### src/rtl/pipelined_cpa_block_if.sv
`default_nettype none
// ============================================================================
// Module   : pipelined_cpa_block_if
// Purpose  : Operand/result handshake bundle for pipelined_cpa_block.
//            Upstream side offers operand beats (in_valid/in_ready) and the
//            downstream side drains results (out_valid/out_ready).
// Ports    : in_valid, in_ready, a, b, sub, cin   - operand beat
//            out_valid, out_ready, sum, cout, ovf - result beat
// Modports : master - the surrounding logic (drives operands, out_ready)
//            slave  - the adder block itself
// Revision : 1.0 - initial release
// ============================================================================
interface pipelined_cpa_block_if #(
  parameter int N = 40
);
  logic         in_valid;
  logic         in_ready;
  logic [N-1:0] a;
  logic [N-1:0] b;
  logic         sub;
  logic         cin;
  logic         out_valid;
  logic         out_ready;
  logic [N-1:0] sum;
  logic         cout;
  logic         ovf;

  modport master (
    output in_valid, a, b, sub, cin, out_ready,
    input  in_ready, out_valid, sum, cout, ovf
  );

  modport slave (
    input  in_valid, a, b, sub, cin, out_ready,
    output in_ready, out_valid, sum, cout, ovf
  );
endinterface
`default_nettype wire

### src/rtl/pipelined_cpa_block.sv
`default_nettype none
// ============================================================================
// Module   : pipelined_cpa_block
// Purpose  : Pipelined carry-propagate adder/subtractor. Computes
//            a + (b ^ {N{sub}}) + (cin ^ sub), resolving W bits per stage
//            with SEG-bit carry-lookahead segments chained inside a stage.
//            The carry is registered between stages, so no carry path spans
//            stages. L = N/W register stages; L must be at least 2.
// Params   : N   - operand/result width
//            SEG - bits per lookahead segment (W must be a multiple of SEG)
//            W   - bits resolved per stage (N must be a multiple of W)
// Ports    : clk - clock, rising edge
//            rst - asynchronous active-high reset
//            bus - pipelined_cpa_block_if.slave (operand/result handshake)
// Config   : PIPELINED_CPA_SATURATE_EN - when defined, sum saturates toward
//            the sign of a on signed overflow; ovf/cout unchanged.
// Revision : 1.0 - initial release
// ============================================================================
module pipelined_cpa_block #(
  parameter int N   = 40,
  parameter int SEG = 4,
  parameter int W   = 8
) (
  input  wire logic               clk,
  input  wire logic               rst,
  pipelined_cpa_block_if.slave    bus
);

  localparam int L    = N / W;
  localparam int NSEG = W / SEG;

  // --------------------------------------------------------------------------
  // One W-bit slice. Inside each segment every carry is a flat
  // generate/propagate lookahead term from the segment carry-in; segments
  // chain through their carry-out. Returns {carry_into_top, cout, sum}.
  // --------------------------------------------------------------------------
  function automatic logic [W+1:0] f_slice_add(
    input logic [W-1:0] x,
    input logic [W-1:0] y,
    input logic         ci
  );
    logic [W-1:0] g;
    logic [W-1:0] p;
    logic [W:0]   c;
    logic         acc;
    logic         term;
    g    = x & y;
    p    = x ^ y;
    c    = '0;
    c[0] = ci;
    for (int s = 0; s < NSEG; s++) begin
      for (int i = 0; i < SEG; i++) begin
        acc = 1'b0;
        for (int j = 0; j <= i; j++) begin
          term = g[s*SEG+j];
          for (int m = j + 1; m <= i; m++) begin
            term = term & p[s*SEG+m];
          end
          acc = acc | term;
        end
        term = c[s*SEG];
        for (int m = 0; m <= i; m++) begin
          term = term & p[s*SEG+m];
        end
        c[s*SEG+i+1] = acc | term;
      end
    end
    return {c[W-1], c[W], p ^ c[W-1:0]};
  endfunction

  // Stage registers. Operand registers exist only for stages that still
  // have a successor; the last stage holds just the resolved result.
  logic [L-1:0]        r_v;
  logic [L-1:0]        r_c;
  logic [L-1:0]        r_cm;
  logic [L-1:0][N-1:0] r_s;
  logic [L-2:0][N-1:0] r_a;
  logic [L-2:0][N-1:0] r_b;

  // Inputs seen by each stage, and what each stage will register.
  logic [L-1:0]        w_src_v;
  logic [L-1:0]        w_src_c;
  logic [L-1:0][N-1:0] w_src_s;
  logic [L-1:0][N-1:0] w_src_a;
  logic [L-1:0][N-1:0] w_src_b;
  logic [L-1:0][N-1:0] w_nx_s;
  logic [L-1:0]        w_nx_c;
  logic [L-1:0]        w_nx_cm;
  logic [W+1:0]        w_slice;
  logic                w_adv;
  logic                w_ovf;

  // Whole pipe moves together; an empty output slot never blocks.
  assign w_adv        = !r_v[L-1] | bus.out_ready;
  assign bus.in_ready = w_adv;

  always_comb begin
    w_src_v    = '0;
    w_src_c    = '0;
    w_src_s    = '0;
    w_src_a    = '0;
    w_src_b    = '0;
    w_src_v[0] = bus.in_valid & w_adv;
    w_src_c[0] = bus.cin ^ bus.sub;
    w_src_a[0] = bus.a;
    w_src_b[0] = bus.b ^ {N{bus.sub}};
    for (int k = 1; k < L; k++) begin
      w_src_v[k] = r_v[k-1];
      w_src_c[k] = r_c[k-1];
      w_src_s[k] = r_s[k-1];
      w_src_a[k] = r_a[k-1];
      w_src_b[k] = r_b[k-1];
    end
  end

  always_comb begin
    w_nx_s  = w_src_s;
    w_nx_c  = '0;
    w_nx_cm = '0;
    w_slice = '0;
    for (int k = 0; k < L; k++) begin
      w_slice = f_slice_add(w_src_a[k][k*W +: W], w_src_b[k][k*W +: W], w_src_c[k]);
      w_nx_s[k][k*W +: W] = w_slice[W-1:0];
      w_nx_c[k]           = w_slice[W];
      w_nx_cm[k]          = w_slice[W+1];
    end
  end

  always_ff @(posedge clk or posedge rst) begin
    if (rst) begin
      r_v  <= '0;
      r_c  <= '0;
      r_cm <= '0;
      r_s  <= '0;
      r_a  <= '0;
      r_b  <= '0;
    end else if (w_adv) begin
      for (int k = 0; k < L; k++) begin
        r_v[k]  <= w_src_v[k];
        r_c[k]  <= w_nx_c[k];
        r_cm[k] <= w_nx_cm[k];
        r_s[k]  <= w_nx_s[k];
      end
      for (int k = 0; k < L - 1; k++) begin
        r_a[k] <= w_src_a[k];
        r_b[k] <= w_src_b[k];
      end
    end
  end

  assign w_ovf         = r_cm[L-1] ^ r_c[L-1];
  assign bus.out_valid = r_v[L-1];
  assign bus.cout      = r_c[L-1];
  assign bus.ovf       = w_ovf;

`ifdef PIPELINED_CPA_SATURATE_EN
  // Sign of a rides alongside the last slice so the clamp direction is known.
  logic r_sign;

  always_ff @(posedge clk or posedge rst) begin
    if (rst) begin
      r_sign <= 1'b0;
    end else if (w_adv) begin
      r_sign <= w_src_a[L-1][N-1];
    end
  end

  assign bus.sum = !w_ovf ? r_s[L-1] :
                   (r_sign ? {1'b1, {(N-1){1'b0}}} : {1'b0, {(N-1){1'b1}}});
`else
  assign bus.sum = r_s[L-1];
`endif

  // Operand bits below a stage's slice are already folded into the sum and
  // the intermediate carry-into-top bits only matter at the last stage.
  logic w_unused;
  assign w_unused = ^{w_src_a, w_src_b, r_cm[L-2:0]};

endmodule
`default_nettype wire

### src/flat_wrapper.sv
// flat-port wrapper written by rule: the top's interface ports become plain ports
module pipelined_cpa_block_flat 
#(
  parameter int N   = 40,
  parameter int SEG = 4,
  parameter int W   = 8
)
  (clk, rst, bus_in_valid, bus_a, bus_b, bus_sub, bus_cin, bus_out_ready, bus_in_ready, bus_out_valid, bus_sum, bus_cout, bus_ovf);
  pipelined_cpa_block_if #(.N(N)) bus_i ();
  input  wire logic clk;
  input  wire logic rst;
  input wire logic [$bits(bus_i.in_valid)-1:0] bus_in_valid;
  input wire logic [$bits(bus_i.a)-1:0] bus_a;
  input wire logic [$bits(bus_i.b)-1:0] bus_b;
  input wire logic [$bits(bus_i.sub)-1:0] bus_sub;
  input wire logic [$bits(bus_i.cin)-1:0] bus_cin;
  input wire logic [$bits(bus_i.out_ready)-1:0] bus_out_ready;
  output wire logic [$bits(bus_i.in_ready)-1:0] bus_in_ready;
  output wire logic [$bits(bus_i.out_valid)-1:0] bus_out_valid;
  output wire logic [$bits(bus_i.sum)-1:0] bus_sum;
  output wire logic [$bits(bus_i.cout)-1:0] bus_cout;
  output wire logic [$bits(bus_i.ovf)-1:0] bus_ovf;
  assign bus_i.in_valid = bus_in_valid;
  assign bus_i.a = bus_a;
  assign bus_i.b = bus_b;
  assign bus_i.sub = bus_sub;
  assign bus_i.cin = bus_cin;
  assign bus_i.out_ready = bus_out_ready;
  assign bus_in_ready = bus_i.in_ready;
  assign bus_out_valid = bus_i.out_valid;
  assign bus_sum = bus_i.sum;
  assign bus_cout = bus_i.cout;
  assign bus_ovf = bus_i.ovf;
  pipelined_cpa_block #(.N(N), .SEG(SEG), .W(W)) u_core (.clk(clk), .rst(rst), .bus(bus_i));
endmodule
### config.mk
export PLATFORM = ihp-sg13g2
export DESIGN_NAME = pipelined_cpa_block_flat
export DESIGN_NICKNAME = d
export VERILOG_FILES = /design/src/rtl/pipelined_cpa_block_if.sv /design/src/rtl/pipelined_cpa_block.sv /design/src/flat_wrapper.sv
export SDC_FILE = /design/constraint.sdc
export NUM_CORES = 1
export LEC_CHECK = 0
export BUFFER_PORTS_ARGS = -buffer_cell sg13g2_buf_2
export CAP_MARGIN = 0
export CORE_UTILIZATION = 25
export DETAILED_ROUTE_END_ITERATION = 8
export SETUP_SLACK_MARGIN = 0.1
export SLEW_MARGIN = 15
export SYNTH_ARGS = -nofsm -noshare
export SYNTH_HDL_FRONTEND = slang
export SYNTH_SLANG_ARGS = --single-unit
### constraint.sdc
create_clock -name clk -period 10.15 [get_ports clk]
set_input_delay 1.5225 -clock clk [delete_from_list [all_inputs] [get_ports clk]]
set_output_delay 1.5225 -clock clk [all_outputs]
set_load 0.05 [all_outputs]
### Yosys cells after proc, flatten, opt, wreduce, memory -nomap -nowiden

Cells that the tools add are included.
Widths: inputs -> output; s select.

| storage, ports and cells | value |
|---|---|
| flip-flop bits (word level) | 455 |
| bits of input ports | 86 |
| output and inout port bits | 44 |
| word-level logic and storage cells | 237 |

| operators by class | value |
|---|---|
| bitwise logic cells | 220 |
| reduce and logical (&&, ||, !) cells | 1 |

Operators by type and width:

| kind | count |
|---|---|
| $and 1x1->1 | 101 |
| $or 1x1->1 | 101 |
| $xor 8x8->8 | 10 |
| $and 8x8->8 | 5 |
| $xor 40x40->40 | 1 |
| $xor 1x1->1 | 2 |
| $logic_not 1->1 | 1 |

### Logic depth before layout (Yosys ltp)

Gate-level depths: netlist of the first run.

| depth | value |
|---|---|
| depth in word-level cells | 14 |
| mapped depth | 9 |
| gate-level depth less buffers | 7 |

### Worst setup path before layout of the first run

No wires, ideal clock.

| timing | value |
|---|---|
| path kind | input to output |
| start | in bus_out_ready |
| end | out bus_in_ready |
| data arrival time | 2.195 ns |
| data required time | 8.628 ns |
| path slack | 6.433 ns |
| cell stages on the path | 6 |
| path buffers | 4 |
| path through | nor2b_1 buf_2 inv_1 buf_2 buf_2 buf_1 |

| between the ends | value |
|---|---|
| word-level cells in the longest chain between the ends | 1 |

Ends and longest elaborated chain:

| element | RTL line | source |
|---|---|---|
| start, declared | flat_wrapper.sv:17 | `input wire logic [$bits(bus_i.out_ready)-1:0] bus_out_ready;` |
| $or 1x1->1 | pipelined_cpa_block.sv:94 | `assign w_adv = !r_v[L-1] \| bus.out_ready;` |
| end, declared | flat_wrapper.sv:18 | `output wire logic [$bits(bus_i.in_ready)-1:0] bus_in_ready;` |

No other way between the ends.

### Worst setup path in the final report of the first run

Same ends and word-level chain as after synthesis.

==> results of run 1 <==
==> metrics by stage <==
step / setup slack [ns] / utilization [%]
after floorplan: 3.51 / -
after global placement: 6.55 / 26.5
after detailed placement: 6.56 / 26.5
after CTS: 6.56 / 28.9
after global routing: 6.51 / 28.9
final: 6.62 / 28.9
==> cells in the mapped netlist, types with 5 or more instances <==
cell / count
and2_1: 10
nor2_1: 40
nand2b_1: 9
nand3_1: 15
nand4_1: 12
dfrbpq_1: 291
buf_1: 84
and3_1: 6
buf_8: 6
inv_1: 15
mux2_1: 213
a22oi_1: 11
nand2_1: 96
xnor2_1: 86
o21ai_1: 86
buf_4: 7
nor3_1: 6
nor2b_1: 7
a221oi_1: 15
a21o_1: 5
or2_1: 10
xor2_1: 25
a21oi_1: 36
buf_2: 17
==> power by group through the flow <==
| stage | logic, uW | clock network (uW) | registers [uW] |
|---|---|---|---|
| detailed placement | 1140 | 0 | 2520 |
| CTS | 1150 | 1060 | 2510 |
| global route | 1250 | 1100 | 2550 |
| global placement | 1120 | 0 | 2500 |
| finish | 1130 | 1050 | 2490 |
| floorplan | 985 | 0 | 2440 |
==> flip-flops by register name, summed over array words and instances, names as in the netlist <==
| signal | flops |
|---|---|
| u_core.r_cm | 1 |
| u_core.r_s | 80 |
| u_core.r_a | 80 |
| u_core.r_v | 5 |
| u_core.bus.sum | 40 |
| u_core.r_c | 5 |
| u_core.r_b | 80 |
==> layout make-up <==
cell class                 count  area (sq um)
fill                        6119         67600
sequential                   291         14300
multi-input combinational    702          8870
clock buffer                  49          2220
timing repair buffer         248          2030
inverter                      15          81.6
clock inverter                 2          16.3
==> path summary, 6_finish.rpt <==
kind,startpoint,end,slack (ns)
min in group asynchronous,rst,u_core.r_b[75]$_DFFE_PP0P_,1.55
hold reg to reg,u_core.r_v[3]$_DFFE_PP0P_,u_core.r_v[4]$_DFFE_PP0P_,0.28
hold / removal,u_core.r_v[3]$_DFFE_PP0P_,u_core.r_v[4]$_DFFE_PP0P_,0.28
setup reg to reg,u_core.r_v[4]$_DFFE_PP0P_,u_core.r_a[72]$_DFFE_PP0P_,8.05
setup / recovery,bus_out_ready,bus_in_ready,6.62
max in group asynchronous,rst,u_core.bus.sum[14]$_DFFE_PP0P_,7.16
==> logic make-up (layout without fill, tap and decap cells) <==
logic type	count (synthesis)	after routing	share of synthesized area, %
DFF	291	291	58.9
xor gates and xnor gates	111	111	6.65
AOI/OAI and AO/OA	154	154	6.28
buffers and inverters	129	314	4.50
and+or+nand+nor	224	224	7.73
muxes	213	213	16.0
==> per-layer routing <==
layer | up-vias | GRT usage (%) | wire length [um]
Metal1 | 4421 | - | -
Metal5 | - | 0 | 0
Metal2 | 3698 | 10.2 | 21400
Metal3 | 89 | 7.10 | 17700
Metal4 | 0 | 0.147 | 598
==> impl_results.md, run 1 <==
- Status: finished clean
- Rel. slew slack: 84.0%
- Area Overhead vs Synth: 13.5%
- Critical path type: in2out
- Total Power: 4670 uW
- Worst-skew pair later-pin latency: 0.27 ns
- Hold Path Depth: 1
- Total nets after synthesis: 1208
- Routed vias/inst: 6.28
- FP Rows: 81
- Critical path's top delay family: buffers and inverters
- H-tree depth reported by CTS: 3
- Die height: 346 um
- Clock transition at the registers of the reported paths: 0.02 ns
- Sequential Power Share: 53.4%
- Final ANT Viol Nets: 0
- Final Max Slew Viols: 0
- Global route overflow: 0
- Initial core utilization: 25.5%
- Vias: 8208
- Antenna violations before repair: 1
- Placed instance count: 1256
- Synth area leader: dfrbpq_1
- Maximum buffer depth of the clock tree: 3
- Drt pass-1 iters: 4
- Clock Skew: 0.00694 ns
- Register bit total from synthesis: 291
- Main synth FF type: dfrbpq_1
- Achievable clock frequency: 284 MHz
- Reg2reg path depth: 9
- GRT Overall Usage: 4.29%
- WP buf/inv: 3
- Io pins: 130
- First-pass GRT wire length: 61100 um
- Combinational Power Share: 24.2%
- Sinks on Clock Net: 291
- RSZ-0062 raised after global routing: no
- Max Fanout on Critical Path: 3
- Peak VDD IR: 2.08 mV
- Vias in the first global route: 8713
- Maxcap violations: 0
- Switching share of total power: 24.2%
- Post-Syn Area: 24200 sq um
- Final net count: 1390
- Die Wd: 346 um
- Clock power share: 22.4%
- Required time of the critical path: 8.63 ns
- Detailed Route WL: 39700 um
- Most frequent cells in the layout: dfrbpq_1, mux2_1, buf_2
- Taps Inserted: 0
- Final hold slack: 0.276 ns
- Seq/Total Area, Yosys: 58.9%
- P_int: 3530 uW
- Final std cells w/o fill: 1307
- Critical Path Start Type: primary input
- Port Buf Inserts: 129
- Wire per inst: 30.4 um
- Max-fanout violation count: 0
- Die footprint: 120000 sq um
- Lkg Pwr: 4.42 uW
- Post-DP HPWL: 31000 um
- Inserted Diodes: 0
- CP max-delay cell: buf_2
- Min-delay worst type: reg2reg
- CTS Buf Count: 46
- CTS tree: done
- PD cells: 170 nW/um^2
- Stages on worst setup path: 4
- Crit path time final: 3.53 ns
- Post-cts sizing count: 0
- Ranking of synthesized cells by area: dfrbpq_1, mux2_1, xnor2_1
- Most common cell after layout, fill and taps aside: dfrbpq_1
- Setup TNS: 0 ns
- Crit path largest cell delay: 0.18 ns
- Total setup buffers inserted after CTS: 0
- Endpoints failing setup: 0
- Drc violations: 0
- Avg Cell Area, Syn: 21.6 sq um
- Mapped Cells: 1122
- Worst-Margin Slew: 0.400 ns
- P_sw: 1130 uW
- Most frequent CP cell: buf_2
- Post-synth top area share: 58.9%
- Placed Area: 25200 sq um
- Yosys warns: 1
- Root Driver: buf_16
- Floorplan core area: 95100 sq um
- Fin. Hold Viols: 0
- Fin crit share: 34.8%
- DRT iter0 DRCs: 407
- Largest net degree at the start of global routing: 9
- Hold buffers post-CTS: 0
- Worst path cell trace: buf_2 > nor2b_1 > inv_1 > buf_2
- Layout cell share with drive strength beyond 1: 13.9%
- Critical Path AT: 2.00 ns
- Synth unique cells: 32
- Worst setup EP type: primary output
- Finished Cell Area: 27500 sq um
- RD Place Congestion: 0.486
Note: power is estimated with default switching activity, not from simulation.
==> inputs of run 2 (changes only) <==
==> constraint.sdc (replaced) <==
create_clock -name clk -period 3.7 [get_ports clk]
set_input_delay 0.555 -clock clk [delete_from_list [all_inputs] [get_ports clk]]
set_output_delay 0.555 -clock clk [all_outputs]
set_load 0.05 [all_outputs]
==> run 2 against run 1 <==
  * Final area grew 0.20%
  * Count of clock-buffer cells in the layout grew 1
  * Non-clock buffer count grew 2
  * Sequential power grew to 2.8 times the previous value
  * Clock power grew to 2.8 times the previous value
  * Via count grew 0.16%
  * Routed wire length grew 1.9%
  * Setup slack lost 4.9 ns
  * Highest routed layer unchanged
==> impl_results.md, run 2 (synthesis results as in run 1) <==
- Drc violations: 0
- Final Max Slew Viols: 0
- Required time of the critical path: 3.82 ns
- Largest net degree at the start of global routing: 9
- Floorplan core area: 95100 sq um
- Most frequent cells in the layout: dfrbpq_1, mux2_1, buf_2
- Achievable clock frequency: 499 MHz
- Fin crit share: 54.2%
- Critical Path Start Type: primary input
- Detailed Route WL: 40500 um
- Lkg Pwr: 4.42 uW
- Post-DP HPWL: 31400 um
- Hold buffers post-CTS: 0
- Total setup buffers inserted after CTS: 0
- FP Rows: 81
- Endpoints failing setup: 0
- Initial core utilization: 25.5%
- Max Fanout on Critical Path: 8
- Sinks on Clock Net: 291
- Worst-Margin Slew: 0.420 ns
- Root Driver: buf_16
- Wire per inst: 30.9 um
- Maxcap violations: 0
- Layout cell share with drive strength beyond 1: 14.1%
- Die footprint: 120000 sq um
- Port Buf Inserts: 129
- Peak VDD IR: 6.56 mV
- Rel. slew slack: 83.3%
- Post-layout util: 29.0%
- Min-delay worst type: reg2reg
- GRT Overall Usage: 4.41%
- Io pins: 130
- RSZ-0062 raised after global routing: no
- Most common cell after layout, fill and taps aside: dfrbpq_1
- Inserted Diodes: 0
- Taps Inserted: 0
- Reg2reg setup slack: 1.82 ns
- Post-cts sizing count: 0
- CTS Buf Count: 46
- Vias in the first global route: 8874
- Critical path type: in2reg
- CTS tree: done
- Max-fanout violation count: 0
- Register area: 14300 sq um
- Fin. Hold Viols: 0
- Routed vias/inst: 6.29
- Final hold slack: 0.280 ns
- DRT iter0 DRCs: 412
- Antenna violations before repair: 1
- First-pass GRT wire length: 62900 um
- Worst-skew pair later-pin latency: 0.27 ns
- Global route overflow: 0
- Area Overhead vs Synth: 13.7%
- Crit path time final: 2.01 ns
- Clock transition at the registers of the reported paths: 0.02 ns
- Critical Path AT: 2.13 ns
- Worst setup EP type: register
- Die height: 346 um
- Vias: 8221
- PD cells: 468 nW/um^2
- Maximum buffer depth of the clock tree: 3
- Final ANT Viol Nets: 0
- Drt pass-1 iters: 4
- H-tree depth reported by CTS: 3
- Final net count: 1392
- Setup TNS: 0 ns
- Clock Skew: 0.00534 ns
- Layout fillers: 6122
- RD Place Congestion: 0.485
- Multi-input gate area: 8870 sq um
- Status: finished clean
- Largest registers: u_core.r_a: 80 flops, u_core.r_b: 80 flops, u_core.r_s: 80 flops
- Die Wd: 346 um
run 2: changes by cell type in the layout (fill, tap and decap cells not counted):
cell and delta:
buf_4 +1, inv_2 +1, buf_2 +1, inv_1 -2, inv_4 -1, buf_16 +1
run 2: cell type report:
cell class	instances	share of cell area (%)
inverters	15	0.303
clock buffers	50	8.24
multi-input cells	702	32.2
repair buffers	250	7.47
flip-flops and latches	291	51.8
run 2: final timing paths:
| kind | depth (start not counted) | from | to |
|---|---|---|---|
| max | 9 | bus_out_ready | u_core.r_b[18]$_DFFE_PP0P_ |
| min | 2 | u_core.r_b[38]$_DFFE_PP0P_ | u_core.r_b[38]$_DFFE_PP0P_ |
| max reg2reg | 8 | u_core.r_v[4]$_DFFE_PP0P_ | u_core.r_b[18]$_DFFE_PP0P_ |
| min reg2reg | 2 | u_core.r_b[38]$_DFFE_PP0P_ | u_core.r_b[38]$_DFFE_PP0P_ |
| max in group asynchronous | 6 | rst | u_core.r_b[159]$_DFFE_PP0P_ |
| min in group asynchronous | 3 | rst | u_core.r_b[72]$_DFFE_PP0P_ |
run 2: critical path, cell delays in order:
cell and delay, ns:
buf_2 0.06, nor2b_1 0.26, buf_1 0.24, buf_1 0.20
buf_1 0.23, buf_1 0.23, buf_1 0.20, nand2_1 0.10
o21ai_1 0.06
run 2: where the power goes:
group,switching [uW],internal (uW)
registers,646,6220
clock network,941,1960
logic,1560,1550
total,3150,9740
run 2: routing by layer:
metal | track usage (%) | share of wire (%) | wire (um)
Metal3 | 7.40 | 46 | 18600
Metal5 | 0 | 0 | 0
Metal4 | 0 | 0.90 | 365
Metal2 | 10.5 | 53 | 21500
run 2: metrics by stage:
step | setup WS [ns] | area (sq um) | std cells | power (uW)
6_report | 1.69 | 27500 | 1308 | 12900
3_3_place_gp | 1.40 | 25300 | 1258 | 9960
5_1_grt | 1.50 | 27500 | 1308 | 13500
2_1_floorplan | 0.456 | 24200 | 1122 | 9360
3_5_place_dp | 1.37 | 25300 | 1258 | 10100
4_1_cts | 1.60 | 27500 | 1308 | 13000
